The PDK used here is IHP SG13G2 with a modified .lib file: the timing, capacitance and power values were changed, while the .lef, .gds and wire RC files are unchanged. All results below are for the modified .lib, and differ from what the original PDK gives.

--- src/rtl/stage_to_stream_pkg.sv ---
// Shared types and helpers for the stage drain logic.
// Holds FSM encoding, pipeline bundle and address helpers.
package stage_to_stream_pkg;

  typedef enum logic {
    IDLE = 1'b0,
    READ = 1'b1
  } state_t;

  typedef struct packed {
    logic v;
    logic last;
  } pipe_t;

  function automatic int clog2(input int n);
    int r;
    r = 0;
    for (int i = 0; i < 32; i++) begin
      if ((1 << r) < n) r++;
    end
    return r;
  endfunction

  // Reverses the low w bits of v; bits above w come back zero.
  function automatic logic [31:0] bitrev(
    input logic [31:0] v,
    input int          w
  );
    logic [31:0] r;
    logic [31:0] s;
    r = '0;
    s = v;
    for (int i = 0; i < 32; i++) begin
      if (i < w) begin
        r = {r[30:0], s[0]};
        s = {1'b0, s[31:1]};
      end
    end
    return r;
  endfunction

endpackage

--- src/rtl/stage_to_stream.sv ---
// Drains a finished FFT stage memory into a sample stream.
// Reads N words (optionally bit-reversed) and pairs them with metadata.
module stage_to_stream
  import stage_to_stream_pkg::*;
#(
  parameter int N      = 8,
  parameter int LOG_N  = clog2(N),
  parameter int WIDTH  = 32,
  parameter int MWIDTH = 1,
  parameter int BITREV = 1
) (
  input  logic              clk,
  input  logic              rst_n,
  input  logic              start,
  output logic [LOG_N-1:0]  addr,
  input  logic [WIDTH-1:0]  in_data,
  output logic              out_mread,
  input  logic [MWIDTH-1:0] in_m,
  output logic              out_nd,
  output logic [WIDTH-1:0]  out_data,
  output logic [MWIDTH-1:0] out_m,
  output logic              finished,
  output logic              error
);

  state_t           state;
  state_t           state_n;
  logic [LOG_N-1:0] cnt;
  logic [LOG_N-1:0] cnt_n;
  logic             err_n;
  logic             last_rd;
  pipe_t            p1;

  assign last_rd = (cnt == LOG_N'(N - 1));

  // Next state, read address and mstore pop.
  // A start seen on the final read restarts the
  // frame directly so consecutive frames abut.
  always_comb begin
    state_n   = state;
    cnt_n     = cnt;
    err_n     = error;
    addr      = '0;
    out_mread = 1'b0;
    unique case (state)
      IDLE: begin
        if (start) begin
          state_n = READ;
          cnt_n   = '0;
        end
      end
      READ: begin
        out_mread = 1'b1;
        if (BITREV != 0)
          addr = LOG_N'(bitrev(32'(cnt), LOG_N));
        else
          addr = cnt;
        if (last_rd) begin
          if (start) cnt_n = '0;
          else state_n = IDLE;
        end else begin
          cnt_n = cnt + 1'b1;
          if (start) err_n = 1'b1;
        end
      end
      default: state_n = IDLE;
    endcase
  end

  // FSM state, read counter and sticky error.
  always_ff @(posedge clk or negedge rst_n) begin
    if (!rst_n) begin
      state <= IDLE;
      cnt   <= '0;
      error <= 1'b0;
    end else begin
      state <= state_n;
      cnt   <= cnt_n;
      error <= err_n;
    end
  end

  // Two-stage valid pipeline matching read latency.
  always_ff @(posedge clk or negedge rst_n) begin
    if (!rst_n) begin
      p1       <= '0;
      out_nd   <= 1'b0;
      finished <= 1'b0;
      out_data <= '0;
      out_m    <= '0;
    end else begin
      p1.v     <= (state == READ);
      p1.last  <= (state == READ) && last_rd;
      out_nd   <= p1.v;
      finished <= p1.last;
      if (p1.v) begin
        out_data <= in_data;
        out_m    <= in_m;
      end
    end
  end

endmodule
--- config.mk ---
export PLATFORM = ihp-sg13g2
export DESIGN_NAME = stage_to_stream
export DESIGN_NICKNAME = d
export VERILOG_FILES = /design/src/rtl/stage_to_stream_pkg.sv /design/src/rtl/stage_to_stream.sv
export SDC_FILE = /design/constraint.sdc
export NUM_CORES = 1
export LEC_CHECK = 0
export BUFFER_PORTS_ARGS = -buffer_cell sg13g2_buf_2
export CORE_MARGIN = 20
export CORE_UTILIZATION = 45
export CTS_BUF_LIST = sg13g2_buf_16
export CTS_CLUSTER_DIAMETER = 150
export DETAILED_ROUTE_END_ITERATION = 10
export GPL_TIMING_DRIVEN = 0
export HOLD_SLACK_MARGIN = 0.02
export LIB_FILES = /design/modified/sg13g2_stdcell_typ_1p20V_25C.lib
export PLACE_DENSITY = 0.87
export SLEW_MARGIN = 20
export SYNTH_ARGS = -nofsm -noshare
export SYNTH_HDL_FRONTEND = slang
export SYNTH_SLANG_ARGS = --single-unit
--- constraint.sdc ---
create_clock -name clk -period 1 [get_ports clk]
set_clock_uncertainty 0.2 [all_clocks]
set_input_delay 0.1 -clock clk [delete_from_list [all_inputs] [get_ports clk]]
set_output_delay 0.1 -clock clk [all_outputs]
set_load 0.005 [all_outputs]
--- ihp-sg13g2_excerpts/config.mk ---
# From ihp-sg13g2/config.mk (excerpt)
# The design's config.mk overrides what is set with ?=.
export DONT_USE_CELLS += \
sg13g2_lgcp_1 \
sg13g2_sighold \
sg13g2_slgcp_1 \
sg13g2_dfrbp_2
export MIN_ROUTING_LAYER    ?= Metal2
export MAX_ROUTING_LAYER    ?= Metal5
--- ihp-sg13g2_excerpts/tech.lef ---
# From ihp-sg13g2/lef/sg13g2_tech.lef (excerpt)
LAYER Metal1
  TYPE ROUTING ;
  DIRECTION HORIZONTAL ;
  PITCH 0.42 ;
  WIDTH 0.16 ;
END Metal1
LAYER Metal2
  TYPE ROUTING ;
  DIRECTION VERTICAL ;
  PITCH 0.48 ;
  WIDTH 0.20 ;
END Metal2
LAYER Metal3
  TYPE ROUTING ;
  DIRECTION HORIZONTAL ;
  PITCH 0.42 ;
  WIDTH 0.20 ;
END Metal3
LAYER Metal4
  TYPE ROUTING ;
  DIRECTION VERTICAL ;
  PITCH 0.48 ;
  WIDTH 0.20 ;
END Metal4
LAYER Metal5
  TYPE ROUTING ;
  DIRECTION HORIZONTAL ;
  PITCH 0.42 ;
  WIDTH 0.20 ;
END Metal5
# From ihp-sg13g2/lef/sg13g2_stdcell.lef (excerpt)
SITE CoreSite
  CLASS CORE ;
  SIZE 0.48 BY 3.78 ;
END CoreSite
--- ihp-sg13g2_excerpts/setRC.tcl ---
# From ihp-sg13g2/setRC.tcl (excerpt)
# Resistance in kohm and capacitance in pF, per um of wire. Final timing uses extracted values instead.
set_layer_rc -layer Metal2 -resistance 2.53519E-03 -capacitance 1.69121E-04
set_layer_rc -layer Metal3 -resistance 1.54329E-03 -capacitance 1.82832E-04
set_layer_rc -layer Metal4 -resistance 6.31424E-04 -capacitance 1.66454E-04
set_layer_rc -layer Metal5 -resistance 6.84051E-04 -capacitance 8.57431E-05
set_wire_rc -signal -resistance 2.07259E-03 -capacitance 1.73072E-04
set_wire_rc -clock -resistance 2.48603E-03 -capacitance 1.44812E-04
--- ihp-sg13g2_excerpts/modified/cells.lib ---
/* modified .lib: these are not the original PDK's values */
/* Excerpt of the modified library that the flow read. Cells: for some kinds of gate, the type with
   the most total area after synthesis of run 1. Some cells of the worst setup path after layout of
   run 1 are included. Delay tables are given for some arcs of that path, cut to the rows and
   columns near its slews and loads. Of an arc's conditions, only those that set its delay on the
   path are kept. Further tables are examples, with their first few index points only. Everything
   else is left out. */
/* /design/modified/sg13g2_stdcell_typ_1p20V_25C.lib (modified) */
library (sg13g2_stdcell_typ_1p20V_25C) {
  delay_model : table_lookup;
  capacitive_load_unit (1,pf);
  leakage_power_unit : "1pW";
  time_unit : "1ns";
  voltage_unit : "1V";
  input_threshold_pct_fall : 50;
  input_threshold_pct_rise : 50;
  nom_voltage : 1.2;
  output_threshold_pct_fall : 50;
  output_threshold_pct_rise : 50;
  slew_lower_threshold_pct_fall : 20;
  slew_lower_threshold_pct_rise : 20;
  slew_upper_threshold_pct_fall : 80;
  slew_upper_threshold_pct_rise : 80;
  power_lut_template (POWER_7x7ds1) {
    variable_1 : input_transition_time;
    variable_2 : total_output_net_capacitance;
  }
  lu_table_template (TIMING_DELAY_7x7ds1) {
    variable_1 : input_net_transition;
    variable_2 : total_output_net_capacitance;
  }
  power_lut_template (passive_POWER_7x1ds1) {
    variable_1 : input_transition_time;
  }
  cell (sg13g2_a21o_1) {
    area : 12.7008;
    cell_leakage_power : 185.206;
    pin (X) {
      direction : "output";
      function : "((A1*A2)+B1)";
      timing () {
        related_pin : "A1";
        timing_sense : positive_unate;
        timing_type : combinational;
        cell_rise (TIMING_DELAY_7x7ds1) {
          index_1 ("0.0186, 0.0966, 0.174");
          index_2 ("0.001, 0.0234, 0.039");
          values ( \
            "0.100961, 0.189325, 0.244341", \
            "0.145804, 0.234324, 0.289314", \
            "0.177584, 0.267508, 0.32254" \
          );
        }
      }
    }
    pin (A1) {
      direction : "input";
      capacitance : 0.00225559;
    }
    pin (A2) {
      direction : "input";
      capacitance : 0.00233009;
    }
    pin (B1) {
      direction : "input";
      capacitance : 0.00218425;
    }
  }
  cell (sg13g2_and2_1) {
    area : 9.072;
    cell_leakage_power : 250.45;
    pin (X) {
      direction : "output";
      function : "(A*B)";
      timing () {
        related_pin : "A";
        timing_sense : positive_unate;
        timing_type : combinational;
        cell_rise (TIMING_DELAY_7x7ds1) {
          index_1 ("0.0186, 0.0966");
          index_2 ("0.001, 0.0234, 0.039");
          values ( \
            "0.0483972, 0.0986099, 0.130513", \
            "0.0718957, 0.122819, 0.154667" \
          );
        }
      }
    }
    pin (A) {
      direction : "input";
      capacitance : 0.00292394;
    }
    pin (B) {
      direction : "input";
      capacitance : 0.00291654;
    }
  }
  cell (sg13g2_buf_2) {
    area : 9.072;
    pin (X) {
      direction : "output";
      function : "A";
      timing () {
        related_pin : "A";
        timing_sense : positive_unate;
        timing_type : combinational;
        cell_rise (TIMING_DELAY_7x7ds1) {
          index_1 ("0.0186, 0.0966, 0.174");
          index_2 ("0.001, 0.0468, 0.078, 0.1296");
          values ( \
            "0.0538256, 0.121154, 0.163168, 0.232241", \
            "0.0897681, 0.158134, 0.200102, 0.269127", \
            "0.113024, 0.182812, 0.224844, 0.293955" \
          );
        }
      }
    }
    pin (A) {
      direction : "input";
      capacitance : 0.00295976;
    }
  }
  cell (sg13g2_buf_8) {
    area : 23.5872;
    cell_leakage_power : 713.471;
    pin (X) {
      direction : "output";
      function : "A";
      timing () {
        related_pin : "A";
        timing_sense : positive_unate;
        timing_type : combinational;
        cell_rise (TIMING_DELAY_7x7ds1) {
          index_1 ("0.0186, 0.0966, 0.174");
          index_2 ("0.001, 0.1872, 0.312");
          values ( \
            "0.0536356, 0.123563, 0.165675", \
            "0.0899314, 0.160987, 0.202956", \
            "0.113545, 0.186486, 0.228365" \
          );
        }
      }
      internal_power () {
        related_pin : "A";
        rise_power (POWER_7x7ds1) {
          index_1 ("0.0186, 0.0966");
          index_2 ("0.001, 0.1872, 0.312");
          values ( \
            "0.036906, 0.0411269, 0.0413404", \
            "0.036179, 0.0390997, 0.0401096" \
          );
        }
      }
    }
    pin (A) {
      direction : "input";
      capacitance : 0.00967933;
    }
  }
  cell (sg13g2_dfrbpq_1) {
    area : 48.9888;
    cell_leakage_power : 949.56;
    pin (Q) {
      direction : "output";
      function : "IQ";
      timing () {
        related_pin : "CLK";
        timing_sense : non_unate;
        timing_type : rising_edge;
        cell_rise (TIMING_DELAY_7x7ds1) {
          index_1 ("0.0186, 0.0966, 0.174");
          index_2 ("0.001, 0.0234, 0.039");
          values ( \
            "0.106292, 0.150658, 0.180113", \
            "0.13184, 0.176597, 0.206131", \
            "0.149295, 0.19397, 0.223496" \
          );
        }
      }
    }
    pin (CLK) {
      direction : "input";
      capacitance : 0.00340671;
      internal_power () {
        rise_power (passive_POWER_7x1ds1) {
          index_1 ("0.0186, 0.0966");
          values ( \
            "0.0159074, 0.0153511" \
          );
        }
      }
    }
    pin (D) {
      direction : "input";
      capacitance : 0.00174613;
    }
    pin (RESET_B) {
      direction : "input";
      capacitance : 0.00625659;
    }
    ff (IQ,IQN) {
      clear : "RESET_B'";
      clocked_on : "CLK";
      next_state : "D";
    }
  }
  cell (sg13g2_inv_1) {
    area : 5.4432;
    cell_leakage_power : 74.9738;
    pin (Y) {
      direction : "output";
      function : "!(A)";
      timing () {
        related_pin : "A";
        timing_sense : negative_unate;
        timing_type : combinational;
        cell_rise (TIMING_DELAY_7x7ds1) {
          index_1 ("0.0186, 0.0966");
          index_2 ("0.001, 0.0234, 0.039");
          values ( \
            "0.0265285, 0.109517, 0.165297", \
            "0.0513851, 0.164319, 0.222321" \
          );
        }
      }
    }
    pin (A) {
      direction : "input";
      capacitance : 0.00283878;
    }
  }
  cell (sg13g2_mux2_1) {
    area : 18.144;
    cell_leakage_power : 443.41;
    pin (X) {
      direction : "output";
      function : "(!S*A0)+(S*A1)";
      timing () {
        related_pin : "S";
        timing_sense : negative_unate;
        timing_type : combinational;
        when : "(A0 * !A1)";
        cell_fall (TIMING_DELAY_7x7ds1) {
          index_1 ("0.0966, 0.174, 0.3294");
          index_2 ("0.001, 0.0234");
          values ( \
            "0.151353, 0.209437", \
            "0.170074, 0.228055", \
            "0.196928, 0.254991" \
          );
        }
      }
      internal_power () {
        related_pin : "S";
        rise_power (POWER_7x7ds1) {
          index_1 ("0.0186, 0.0966");
          index_2 ("0.001, 0.0234");
          values ( \
            "0.0133429, 0.0139023", \
            "0.0132086, 0.0137397" \
          );
        }
      }
    }
    pin (A0) {
      direction : "input";
      capacitance : 0.00347569;
    }
    pin (A1) {
      direction : "input";
      capacitance : 0.00360576;
    }
    pin (S) {
      direction : "input";
      capacitance : 0.00631289;
    }
  }
  cell (sg13g2_nand2b_1) {
    area : 9.072;
    cell_leakage_power : 208.361;
    pin (Y) {
      direction : "output";
      function : "!(!A_N*B)";
      timing () {
        related_pin : "A_N";
        timing_sense : positive_unate;
        timing_type : combinational;
        cell_rise (TIMING_DELAY_7x7ds1) {
          index_1 ("0.0186, 0.0966, 0.174");
          index_2 ("0.001, 0.0234, 0.039");
          values ( \
            "0.0651124, 0.146954, 0.201355", \
            "0.106801, 0.189356, 0.243991", \
            "0.133094, 0.216404, 0.270953" \
          );
        }
      }
    }
    pin (A_N) {
      direction : "input";
      capacitance : 0.00257851;
    }
    pin (B) {
      direction : "input";
      capacitance : 0.00347918;
    }
  }
  cell (sg13g2_nor2b_1) {
    area : 9.072;
    cell_leakage_power : 243.582;
    pin (Y) {
      direction : "output";
      function : "!(A+!B_N)";
      timing () {
        related_pin : "A";
        timing_sense : negative_unate;
        timing_type : combinational;
        cell_rise (TIMING_DELAY_7x7ds1) {
          index_1 ("0.0186, 0.0966");
          index_2 ("0.001, 0.0234");
          values ( \
            "0.0392074, 0.186578", \
            "0.0646621, 0.22573" \
          );
        }
      }
    }
    pin (A) {
      direction : "input";
      capacitance : 0.00257266;
    }
    pin (B_N) {
      direction : "input";
      capacitance : 0.00199402;
    }
  }
  cell (sg13g2_xnor2_1) {
    area : 14.5152;
    cell_leakage_power : 405.115;
    pin (Y) {
      direction : "output";
      function : "!(A^B)";
      timing () {
        related_pin : "A";
        timing_sense : non_unate;
        timing_type : combinational;
        cell_rise (TIMING_DELAY_7x7ds1) {
          index_1 ("0.0186, 0.0966");
          index_2 ("0.001, 0.0234");
          values ( \
            "0.0647314, 0.221834", \
            "0.097506, 0.260114" \
          );
        }
      }
    }
    pin (A) {
      direction : "input";
      capacitance : 0.00466609;
    }
    pin (B) {
      direction : "input";
      capacitance : 0.0042233;
    }
  }
}
The following results are with the modified .lib, not the original.
Use of the excerpt's cells after synthesis of run 1
{"cell_type": "dfrbpq_1", "n": 42, "area_um2": 2057.5}
{"cell_type": "mux2_1", "n": 33, "area_um2": 598.8}
{"cell_type": "buf_8", "n": 4, "area_um2": 94.3}
{"cell_type": "and2_1", "n": 3, "area_um2": 27.2}
{"cell_type": "a21o_1", "n": 2, "area_um2": 25.4}
{"cell_type": "nand2b_1", "n": 2, "area_um2": 18.1}
{"cell_type": "nor2b_1", "n": 2, "area_um2": 18.1}
{"cell_type": "xnor2_1", "n": 1, "area_um2": 14.5}
{"cell_type": "inv_1", "n": 1, "area_um2": 5.4}
{"cell_type": "types not in the excerpt (8)", "n": 9, "area_um2": 103.4}
{"cell_type": "all cells", "n": 99, "area_um2": 2962.9}

Cell delays on the worst setup path of the routed design of run 1
With extracted wires. A load is pins plus wire; the timer also models wire resistance, so a delay can differ from the table's value at that load.
{"block": "layout_path_start", "path_type": "register to register", "launch_clock_arrival_ns": 0.1558}
{"cell_type": "dfrbpq_1", "pins": "CLK -> Q", "edge_in_out": "rise -> rise", "wire_delay_in_ns": 0.0000, "in_slew_ns": 0.0216, "fanout": 2, "load_pF": 0.0152, "cell_delay_ns": 0.1354}
{"cell_type": "buf_8", "pins": "A -> X", "edge_in_out": "rise -> rise", "wire_delay_in_ns": 0.0002, "in_slew_ns": 0.0477, "fanout": 6, "load_pF": 0.0597, "cell_delay_ns": 0.0889}
{"cell_type": "buf_8", "pins": "A -> X", "edge_in_out": "rise -> rise", "wire_delay_in_ns": 0.0007, "in_slew_ns": 0.0406, "fanout": 3, "load_pF": 0.0219, "cell_delay_ns": 0.0717}
{"cell_type": "buf_2", "pins": "A -> X", "edge_in_out": "rise -> rise", "wire_delay_in_ns": 0.0002, "in_slew_ns": 0.0239, "fanout": 8, "load_pF": 0.0661, "cell_delay_ns": 0.1492}
{"cell_type": "mux2_1", "pins": "S -> X", "edge_in_out": "rise -> fall", "wire_delay_in_ns": 0.0011, "in_slew_ns": 0.1351, "fanout": 1, "load_pF": 0.0057, "cell_delay_ns": 0.1729}
{"block": "layout_path_end", "t_arrival_ns": 0.7762, "required_ns": 0.8772, "path_slack_ns": 0.1010}

The following results are with the modified .lib, not the original.
==> results of run 1 <==
==> cells by family (layout without fill, tap and decap cells) <==
family,Yosys count,in the layout,share of synthesized area
XOR/XNOR,2,2,0.00980
multiplexers,34,34,0.209
AND/OR/NAND/NOR,12,12,0.0380
buffers and inverters,5,144,0.0337
AO/OA/AOI/OAI,4,4,0.0153
flip-flops,42,42,0.694
==> path summary, 6_finish.rpt <==
path                        from      endpoint  slack (ns)  depth (start not counted)
max                        p1[1]  out_data[31]        0.10                          4
min                        state         p1[1]        0.03                          1
max reg2reg                p1[1]  out_data[31]        0.10                          4
min reg2reg                state         p1[1]        0.03                          1
max in group asynchronous  rst_n  out_data[28]        0.20                          3
min in group asynchronous  rst_n  out_data[31]        0.08                          2
==> sequential cells by signal, summed over array words and instances, names as in the netlist <==
register	cells
cnt	3
error	1
finished	1
out_data	32
out_m	1
out_nd	1
p1	2
state	1
==> stage by stage <==
step / setup slack [ns] / total power [W] / instances / utilization / cell area [sq um]
4_1_cts: 0.00287 / 0.00801 / 238 / 0.784 / 4780
3_5_place_dp: -0.0102 / 0.00596 / 186 / 0.612 / 3730
5_1_grt: 0.0672 / 0.00822 / 238 / 0.784 / 4780
3_3_place_gp: 0.0316 / 0.00586 / 174 / 0.598 / 3640
2_1_floorplan: 0.253 / 0.00534 / 99 / - / 2960
6_report: 0.101 / 0.00800 / 238 / 0.784 / 4780
==> area by class of cell <==
class,count,area share
sequential,42,0.430
timing repair buffer,124,0.288
multi-input combinational,52,0.169
clock buffer,9,0.0854
buffer,4,0.0197
clock inverter,6,0.00683
inverter,1,0.00114
==> worst max-delay path, delay by kind of cell, from the launching register on <==
family | cells | cell delay, ns
mux | 1 | 0.17
buf+inv | 3 | 0.31
flops | 1 | 0.14
==> power groups by stage <==
stage | clock, W | sequential (W) | combinational, W
finish | 0.00193 | 0.00438 | 0.00169
global route | 0.00201 | 0.00442 | 0.00179
CTS | 0.00194 | 0.00438 | 0.00169
detailed placement | 0 | 0.00439 | 0.00156
global placement | 0 | 0.00439 | 0.00147
floorplan | 0 | 0.00438 | 0.000960
==> per-layer routing <==
metal / share of wire / GRT usage
Metal2: 0.59 / 0.190
Metal3: 0.40 / 0.0927
Metal4: 0.0040 / 0
Metal5: 0 / 0
==> repair_timing <==
action                                 CTS  global route
hold buffers                            37             0
setup endpoints to repair                1            16
gates cloned                             0             0
resized for setup                        1             2
endpoints found under the hold margin   42             0
==> cell usage in the layout, fill, tap and decap left out, types with 2 or more instances in the layout <==
cell type,n
and2_1,3
dlygate4sd3_1,37
nand2b_1,2
nor2b_1,2
a21o_1,2
dfrbpq_1,42
mux2_1,33
nand3_1,2
buf_1,9
buf_2,78
buf_16,9
buf_8,4
inv_1,7
==> metrics.cfg, run 1 <==
[yosys]
synth_cells = 99
postSynthAreaPerCell_sq_um = 29.9
synthFlopType = dfrbpq_1
synth_commonest_cells = dfrbpq_1 (42), mux2_1 (33), buf_8 (4), and2_1 (3)
syn_area_sq_um = 2960
yosys_warnings = 1
yosys.area.top_type = dfrbpq_1
ys_seq_area_frac = 0.694
syn_nets = 135
yosysMostFrequentCell = dfrbpq_1
synth-seq-cells = 42
synth_area_leaders = dfrbpq_1 (69%), mux2_1 (20%), buf_8 (3.2%), and2_1 (0.92%), a21o_1 (0.86%)
yosys.area.top_type_share = 0.694
yosysUniqueCellTypes = 17

[worst_hold_path]
worstHoldPathType = register to register

[flow_run]
drv_cap = 0

[detailed_routing]
drt_iter0_markers = 46
first_pass_iters = 4
wl_per_cell_um = 29.3
routed_wirelength_um = 6970
vias_per_cell = 5.18
postRouteAntennaNets = 0
metal4WireLength_um = 28
vias = 1232
post-route-drc-count = 0
wl_metal2_um = 4140
wl_metal3_um = 2800

[global_routing]
track_usage = 0.0675
grt_pass1_vias = 1385
overflow = 0
grt_pass1_wl_um = 10300
antenna_found_initial = 0
grt_max_degree = 9

[clocking]
htree_levels = 3
cts-root-buf = buf_16
clk_latency_ns = 0.16
cts_tree = done
post-cts-setup-buffers = 0
cts_sinks = 42
cts_made_buffers = 9
path_clk_slew_ns = 0.02
cts_buffer_depth = 2

[setup_path]
cpMaxStageDelayCell = mux2_1
critPathMaxFanout = 8
crit_arrival_ns = 0.78
critPathKind = register to register
cp_slowest_stage_delay_ns = 0.17
end_kind = register
path_cells = buf_8, buf_8, buf_2, mux2_1
required_ns = 0.88
crit_path_start_kind = register
crit_top_cell = buf_8

[outcome]
status = finished clean

[layout]
antenna_cells = 0
nets = 270
multiInputGateArea_sq_um = 806
fill_cells = 206
regArea_sq_um = 2060
layout-drive-gt1-share = 0.391
area_growth_pct = 61.4

[timing]
tns_ns = 0
period_needed_ns = 0.899
worstMarginPinSlew_ns = 0.250
hold_violations = 0
setup_violations = 0
drv_fanout = 0
hold_ws_ns = 0.0276
fmax_mhz = 1110
rsz0062_at_grt = false
fin_crit_sh = 0.899
slew_headroom = 0.900
drv_slew = 0

[place]
port-buffer-count = 75
dp.final_hpwl_um = 4940
gp_congestion = 0.576

[pwr]
p_switching_w = 0.00135
p_leak_nw = 167
switching_share = 0.169
combinationalPowerShare = 0.211
p_int_w = 0.00665
vdd.ir_drop.worst_uv = 10300
power_density_nw_per_um2 = 1670
clkPwrFrac = 0.241
share_seq_of_total_power = 0.548

[floorplanning]
io_pins = 76
coreArea_sq_um = 6100
fp.dieW_um = 121
die-area_sq_um = 14700
tap_cells = 0
initial_utilization = 0.486
die_y_um = 121
rows = 20

Power figures use the tool's default switching activity.
==> run 2: changes to the inputs <==
- ABC_AREA: default -> 1
- PLACE_DENSITY: 0.87 -> 0.86
The following results are with the modified .lib, not the original.
==> run 2 against run 1 <==
Net effect:
- cell count up 3.8%
- clock power is essentially flat
- global-route usage down 0.080 points
- hold slack improved by 0.0069 ns
- synthesized cell count rose by 7.1%
- critical path type unchanged
- critical endpoint is now out_data[22]
==> metrics.cfg, run 2 <==
[place]
dp.final_hpwl_um = 4720  ; was 4940 um
port-buffer-count = 75  ; unchanged
place_area_sq_um = 3840  ; was 3730 sq um
gp_congestion = 0.566  ; was 0.576
placed_cells = 192  ; was 186

[layout]
final_area_sq_um = 4940  ; was 4780 sq um
nets = 279  ; was 270
final_cell_mix = buf_2 (78), dfrbpq_1 (42), dlygate4sd3_1 (40)  ; was buf_2 (78), dfrbpq_1 (42), dlygate4sd3_1 (37)
area_growth_pct = 60.4  ; was 61.4%
antenna_cells = 0  ; unchanged
final_cell_count_no_fill = 247  ; was 238
layout_commonest_cell = buf_2  ; unchanged
top_register = out_data  ; unchanged
fill_cells = 221  ; was 206
top_regs = out_data x32, cnt x3, p1 x2  ; unchanged
final_util = 0.754  ; was 0.784
layout-drive-gt1-share = 0.425  ; was 0.391
largest_reg_flops = 32  ; unchanged

[setup_path]
cpMaxStageDelayCell = mux2_1  ; unchanged
rrSetupSlack_ns = 0.07  ; was 0.10 ns
critPathMaxFanout = 8  ; unchanged
required_ns = 0.88  ; about the same
critPathLaunch = p1[1]  ; unchanged
crit_path_end = out_data[22]  ; was out_data[31]
end_kind = register  ; unchanged
crit_top_cell = buf_16  ; was buf_8
cp_slowest_stage_delay_ns = 0.18  ; was 0.17 ns
crit_arrival_ns = 0.80  ; was 0.78 ns
crit_path_start_kind = register  ; unchanged
ff2ff_path_depth = 4  ; unchanged
cp.depth = 4  ; unchanged
critPathKind = register to register  ; unchanged
r2r_end = out_data[22]  ; was out_data[31]
worstReg2RegStart = p1[1]  ; unchanged
path_delay_family = buffers and inverters  ; unchanged
path_cells = buf_16, buf_16, buf_2, mux2_1  ; was buf_8, buf_8, buf_2, mux2_1
path_buf_inv = 3  ; unchanged

[pwr]
p_leak_nw = 191  ; was 167 nW
power_density_nw_per_um2 = 1620  ; was 1670 nW/um^2
vdd.ir_drop.worst_uv = 18000  ; was 10300 uV

[flow_run]
drv_cap = 0  ; unchanged

[yosys]
muxShareOfSynthArea = 0.196  ; was 0.209
synth_cells = 106  ; was 99
yosysUniqueCellTypes = 18  ; was 17
yosys_warnings = 1  ; unchanged
yosys.area.top_type_share = 0.668  ; was 0.694
synth_compound_area_frac = 0.0135  ; was 0.0153
yosys.area.top_type = dfrbpq_1  ; unchanged
yosys.area_share.xor_xnor = 0  ; was 0.00980
syn_area_sq_um = 3080  ; was 2960 sq um
yosysMostFrequentCell = dfrbpq_1  ; unchanged
syn_nets = 142  ; was 135
synth_comb_area_leader = multiplexers  ; unchanged
ys_seq_area_frac = 0.668  ; was 0.694
synthFlopType = dfrbpq_1  ; unchanged
synth_area_leaders = dfrbpq_1 (67%), mux2_1 (18%), buf_16 (5.9%), mux2_2 (1.9%), nor2_1 (1.9%)  ; was dfrbpq_1 (69%), mux2_1 (20%), buf_8 (3.2%), and2_1 (0.92%), a21o_1 (0.86%)
postSynthAreaPerCell_sq_um = 29.1  ; was 29.9 sq um
synth_commonest_cells = dfrbpq_1 (42), mux2_1 (30), nor2_1 (8), buf_16 (4), inv_2 (4)  ; was dfrbpq_1 (42), mux2_1 (33), buf_8 (4), and2_1 (3)
synth-seq-cells = 42  ; unchanged
yosys.area_share.simple = 0.0489  ; was 0.0380

[floorplanning]
die_y_um = 123  ; was 121 um
coreArea_sq_um = 6550  ; was 6100 sq um
die-area_sq_um = 15100  ; was 14700 sq um
initial_utilization = 0.470  ; was 0.486
io_pins = 76  ; unchanged
rows = 21  ; was 20
fp.dieW_um = 123  ; was 121 um
tap_cells = 0  ; unchanged

[global_routing]
antenna_found_initial = 0  ; unchanged
grt_max_degree = 9  ; unchanged
overflow = 0  ; unchanged
grt_pass1_wl_um = 10600  ; was 10300 um
track_usage = 0.0667  ; was 0.0675
grt_pass1_vias = 1362  ; was 1385

[outcome]
status = finished clean  ; unchanged

[timing]
period_needed_ns = 0.928  ; was 0.899 ns
slew_headroom = 0.896  ; was 0.900
drv_fanout = 0  ; unchanged
hold_violations = 0  ; unchanged
fmax_mhz = 1080  ; was 1110 MHz
setup_violations = 0  ; unchanged
rsz0062_at_grt = false  ; unchanged
drv_slew = 0  ; unchanged
fin_crit_sh = 0.928  ; was 0.899
worstMarginPinSlew_ns = 0.260  ; was 0.250 ns
tns_ns = 0  ; unchanged

[clocking]
cts_sinks = 42  ; unchanged
cts_made_buffers = 9  ; unchanged
htree_levels = 3  ; unchanged
path_clk_slew_ns = 0.02  ; about the same
clk_latency_ns = 0.16  ; about the same
cts-root-buf = buf_16  ; unchanged
cts_tree = done  ; unchanged
cts_buffer_depth = 2  ; unchanged

[detailed_routing]
post-route-drc-count = 0  ; unchanged
drt_iter0_markers = 63  ; was 46
wl_per_cell_um = 28.9  ; was 29.3 um
routed_wirelength_um = 7140  ; was 6970 um
vias_per_cell = 5.00  ; was 5.18
first_pass_iters = 4  ; unchanged
postRouteAntennaNets = 0  ; unchanged
vias = 1236  ; was 1232

[worst_hold_path]
worstHoldPathType = register to register  ; unchanged
hp-start = out_data[6]  ; was state
holdPathStages = 1  ; unchanged

==> run 2: worst reg2reg max path, delay by kind of cell (launching register included) <==
| kind | cells | stage delay (ns) |
|---|---|---|
| multiplexers | 1 | 0.18 |
| flip-flops | 1 | 0.16 |
| buffers and inverters | 3 | 0.32 |
==> run 2: per-stage QoR <==
step	setup WS, ns	hold slack, ns	total power [W]
2_1_floorplan	0.287	-0.0756	0.00535
3_3_place_gp	-0.00798	-0.0750	0.00588
3_5_place_dp	-0.00744	-0.0739	0.00593
4_1_cts	0.00693	0.0350	0.00799
5_1_grt	0.0439	0.0386	0.00823
6_report	0.0720	0.0345	0.00800
==> run 2: cell type report <==
cell class / count / area, sq um / share of cell area
timing repair buffer: 126 / 1420 / 0.287
buffer: 4 / 181 / 0.0367
clock inverter: 6 / 32.7 / 0.00661
multi-input combinational: 54 / 797 / 0.161
clock buffer: 9 / 408 / 0.0826
inverter: 6 / 47.2 / 0.00954
sequential: 42 / 2060 / 0.416
==> run 2: logic make-up (layout without fill, tap and decap cells) <==
group           count (synthesis)  after routing
compound gates                  4              4
buf+inv                        10            151
flops                          42             42
mux                            33             33
simple gates                   17             17
==> run 2: power by group <==
group / total (W) / switching, W / internal [W]
clock network: 0.00192 / 0.000595 / 0.00133
registers: 0.00434 / 0.000207 / 0.00413
logic: 0.00173 / 0.000574 / 0.00116
==> run 2: how the worst min path moves through the flow <==
stage | endpoint | slack [ns]
2_1_floorplan | finished | -0.08
4_1_cts | out_data[6] | 0.04
3_3_place_gp | finished | -0.08
3_5_place_dp | finished | -0.07
6_report | out_data[6] | 0.03
5_1_grt | out_data[6] | 0.04
==> run 2: metal layers <==
layer | routed length (um) | share of wire | up-vias | GRT usage
Metal4 | 10 | 0.0014 | 0 | 0
Metal1 | - | - | 672 | -
Metal3 | 2610 | 0.37 | 4 | 0.0838
Metal5 | 0 | 0 | - | 0
Metal2 | 4520 | 0.63 | 560 | 0.198
==> run 2: repair_timing <==
item / 4_1_cts / 5_1_grt
setup endpoints to repair: 4 / 9
setup buffers: 0 / 0
endpoints found under the hold margin: 43 / 0
hold buffers: 40 / 0
gates resized for setup: 2 / 2
==> run 3: changes to the inputs <==
- clock period: 1 -> 1.05 ns (I/O delays scaled with it)
The following results are with the modified .lib, not the original.
==> run 3 against run 2 <==
Net effect:
- power down 4.8%
- fmax down 8.8%
- setup slack worse by 0.039 ns
- die area unchanged
- routed wire length about the same
- critical path depth unchanged
- non-clock buffer count unchanged
- cell count unchanged
- register-to-register slack worse by 0.04 ns
- sequential power down 4.8%
- sequential cell count unchanged
- hold slack worse by 0.0010 ns
- largest cell class unchanged
==> metrics.cfg, run 3 (same netlist as run 2, synthesis figures left out) <==
[outcome]
status = finished clean  ; unchanged

[floorplanning]
die-area_sq_um = 15100  ; unchanged
fp.dieW_um = 123  ; unchanged
io_pins = 76  ; unchanged
tap_cells = 0  ; unchanged
die_y_um = 123  ; unchanged
coreArea_sq_um = 6550  ; unchanged
rows = 21  ; unchanged
initial_utilization = 0.470  ; unchanged

[layout]
final_cell_mix = buf_2 (76), dfrbpq_1 (42), dlygate4sd3_1 (40)  ; was buf_2 (78), dfrbpq_1 (42), dlygate4sd3_1 (40)
antenna_cells = 0  ; unchanged
nets = 279  ; unchanged
largest_reg_flops = 32  ; unchanged
top_regs = out_data x32, cnt x3, p1 x2  ; unchanged
final_area_sq_um = 4940  ; about the same
area_growth_pct = 60.2  ; was 60.4%
layout_commonest_cell = buf_2  ; unchanged
layout-drive-gt1-share = 0.413  ; was 0.425
top_register = out_data  ; unchanged

[timing]
period_needed_ns = 1.02  ; was 0.928 ns
worstMarginPinSlew_ns = 0.261  ; was 0.260 ns
tns_ns = 0  ; unchanged
setup_violations = 0  ; unchanged
fin_crit_sh = 0.969  ; was 0.928
slew_headroom = 0.896  ; about the same
rsz0062_at_grt = false  ; unchanged
drv_fanout = 0  ; unchanged
drv_slew = 0  ; unchanged
hold_ws_ns = 0.0335  ; was 0.0345 ns
hold_violations = 0  ; unchanged
fmax_mhz = 983  ; was 1080 MHz

[global_routing]
grt_max_degree = 9  ; unchanged
antenna_found_initial = 0  ; unchanged
overflow = 0  ; unchanged
grt_pass1_wl_um = 10500  ; was 10600 um
track_usage = 0.0665  ; was 0.0667
grt_pass1_vias = 1344  ; was 1362

[detailed_routing]
wl_per_cell_um = 28.9  ; about the same
drt_iter0_markers = 53  ; was 63
post-route-drc-count = 0  ; unchanged
postRouteAntennaNets = 0  ; unchanged
first_pass_iters = 4  ; unchanged
routed_wirelength_um = 7150  ; was 7140 um
vias = 1220  ; was 1236
vias_per_cell = 4.94  ; was 5.00
wl_metal3_um = 2560  ; was 2610 um
wl_metal2_um = 4570  ; was 4520 um
metal4WireLength_um = 7  ; was 10 um

[clocking]
cts_made_buffers = 9  ; unchanged
cts-root-buf = buf_16  ; unchanged
path_clk_slew_ns = 0.02  ; about the same
cts_tree = done  ; unchanged
cts_sinks = 42  ; unchanged
cts_buffer_depth = 2  ; unchanged
clk_latency_ns = 0.16  ; about the same
htree_levels = 3  ; unchanged

[pwr]
power_w = 0.00761  ; was 0.00800 W
vdd.ir_drop.worst_uv = 17200  ; was 18000 uV
p_leak_nw = 190  ; was 191 nW
power_density_nw_per_um2 = 1540  ; was 1620 nW/um^2

[setup_path]
critPathKind = register to register  ; unchanged
required_ns = 0.93  ; was 0.88 ns
crit_arrival_ns = 0.90  ; was 0.80 ns
crit_path_start_kind = register  ; unchanged
critPathMaxFanout = 8  ; unchanged
end_kind = register  ; unchanged

[place]
dp.final_hpwl_um = 4720  ; unchanged
gp_congestion = 0.566  ; unchanged
port-buffer-count = 75  ; unchanged
place_area_sq_um = 3840  ; unchanged

[worst_hold_path]
worstHoldPathType = register to register  ; unchanged

[flow_run]
drv_cap = 0  ; unchanged

[run 3: final cells by class]
type                            count  area, sq um
Timing Repair Buffer              126         1420
Buffer                              4          181
Multi-Input combinational cell     54          797
Fill cell                         219         1620
Clock inverter                      6         32.7
Clock buffer                        9          408
Sequential cell                    42         2060
Inverter                            6         45.4
[run 3: what timing repair did]
| item | in CTS | in global routing |
|---|---|---|
| hold endpoints to repair | 43 | 0 |
| gates resized for setup | 0 | 1 |
| hold buffers | 40 | 0 |
| endpoints found under the setup margin | 0 | 5 |
| setup buffers | 0 | 0 |
[run 3: critical path: stages (launching register included)]
cell and delay (ns):
dfrbpq_1 0.16, buf_16 0.10, buf_16 0.06, buf_1 0.22, mux2_1 0.20
[run 3: final timing paths]
kind | from | to | slack (ns) | cells past startpoint
setup / recovery | p1[1] | out_data[13] | 0.03 | 4
hold reg to reg | out_data[6] | out_data[6] | 0.03 | 1
max in group asynchronous | rst_n | out_data[27] | 0.23 | 3
setup reg to reg | p1[1] | out_data[13] | 0.03 | 4
min in group asynchronous | rst_n | out_data[23] | 0.18 | 3
hold / removal | out_data[6] | out_data[6] | 0.03 | 1
[run 3: where the power goes]
group	internal, W	switching (W)
sequential	0.00394	0.000194
combinational	0.00110	0.000544
clock	0.00126	0.000570
total	0.00630	0.00131
[run 3: per-stage QoR]
step           setup slack [ns]  utilization  std cells
2_1_floorplan             0.337            -        106
3_3_place_gp             0.0370        0.574        181
3_5_place_dp             0.0426        0.586        192
4_1_cts                  0.0414        0.753        247
5_1_grt                0.000646        0.753        247
6_report                 0.0329        0.753        247
[run 3: metal layers]
layer | global-route usage | up-vias | share of wire
Metal4 | 0 | 0 | 0.00098
Metal1 | - | 675 | -
Metal2 | 0.199 | 543 | 0.64
Metal5 | 0 | - | 0
Metal3 | 0.0824 | 2 | 0.36
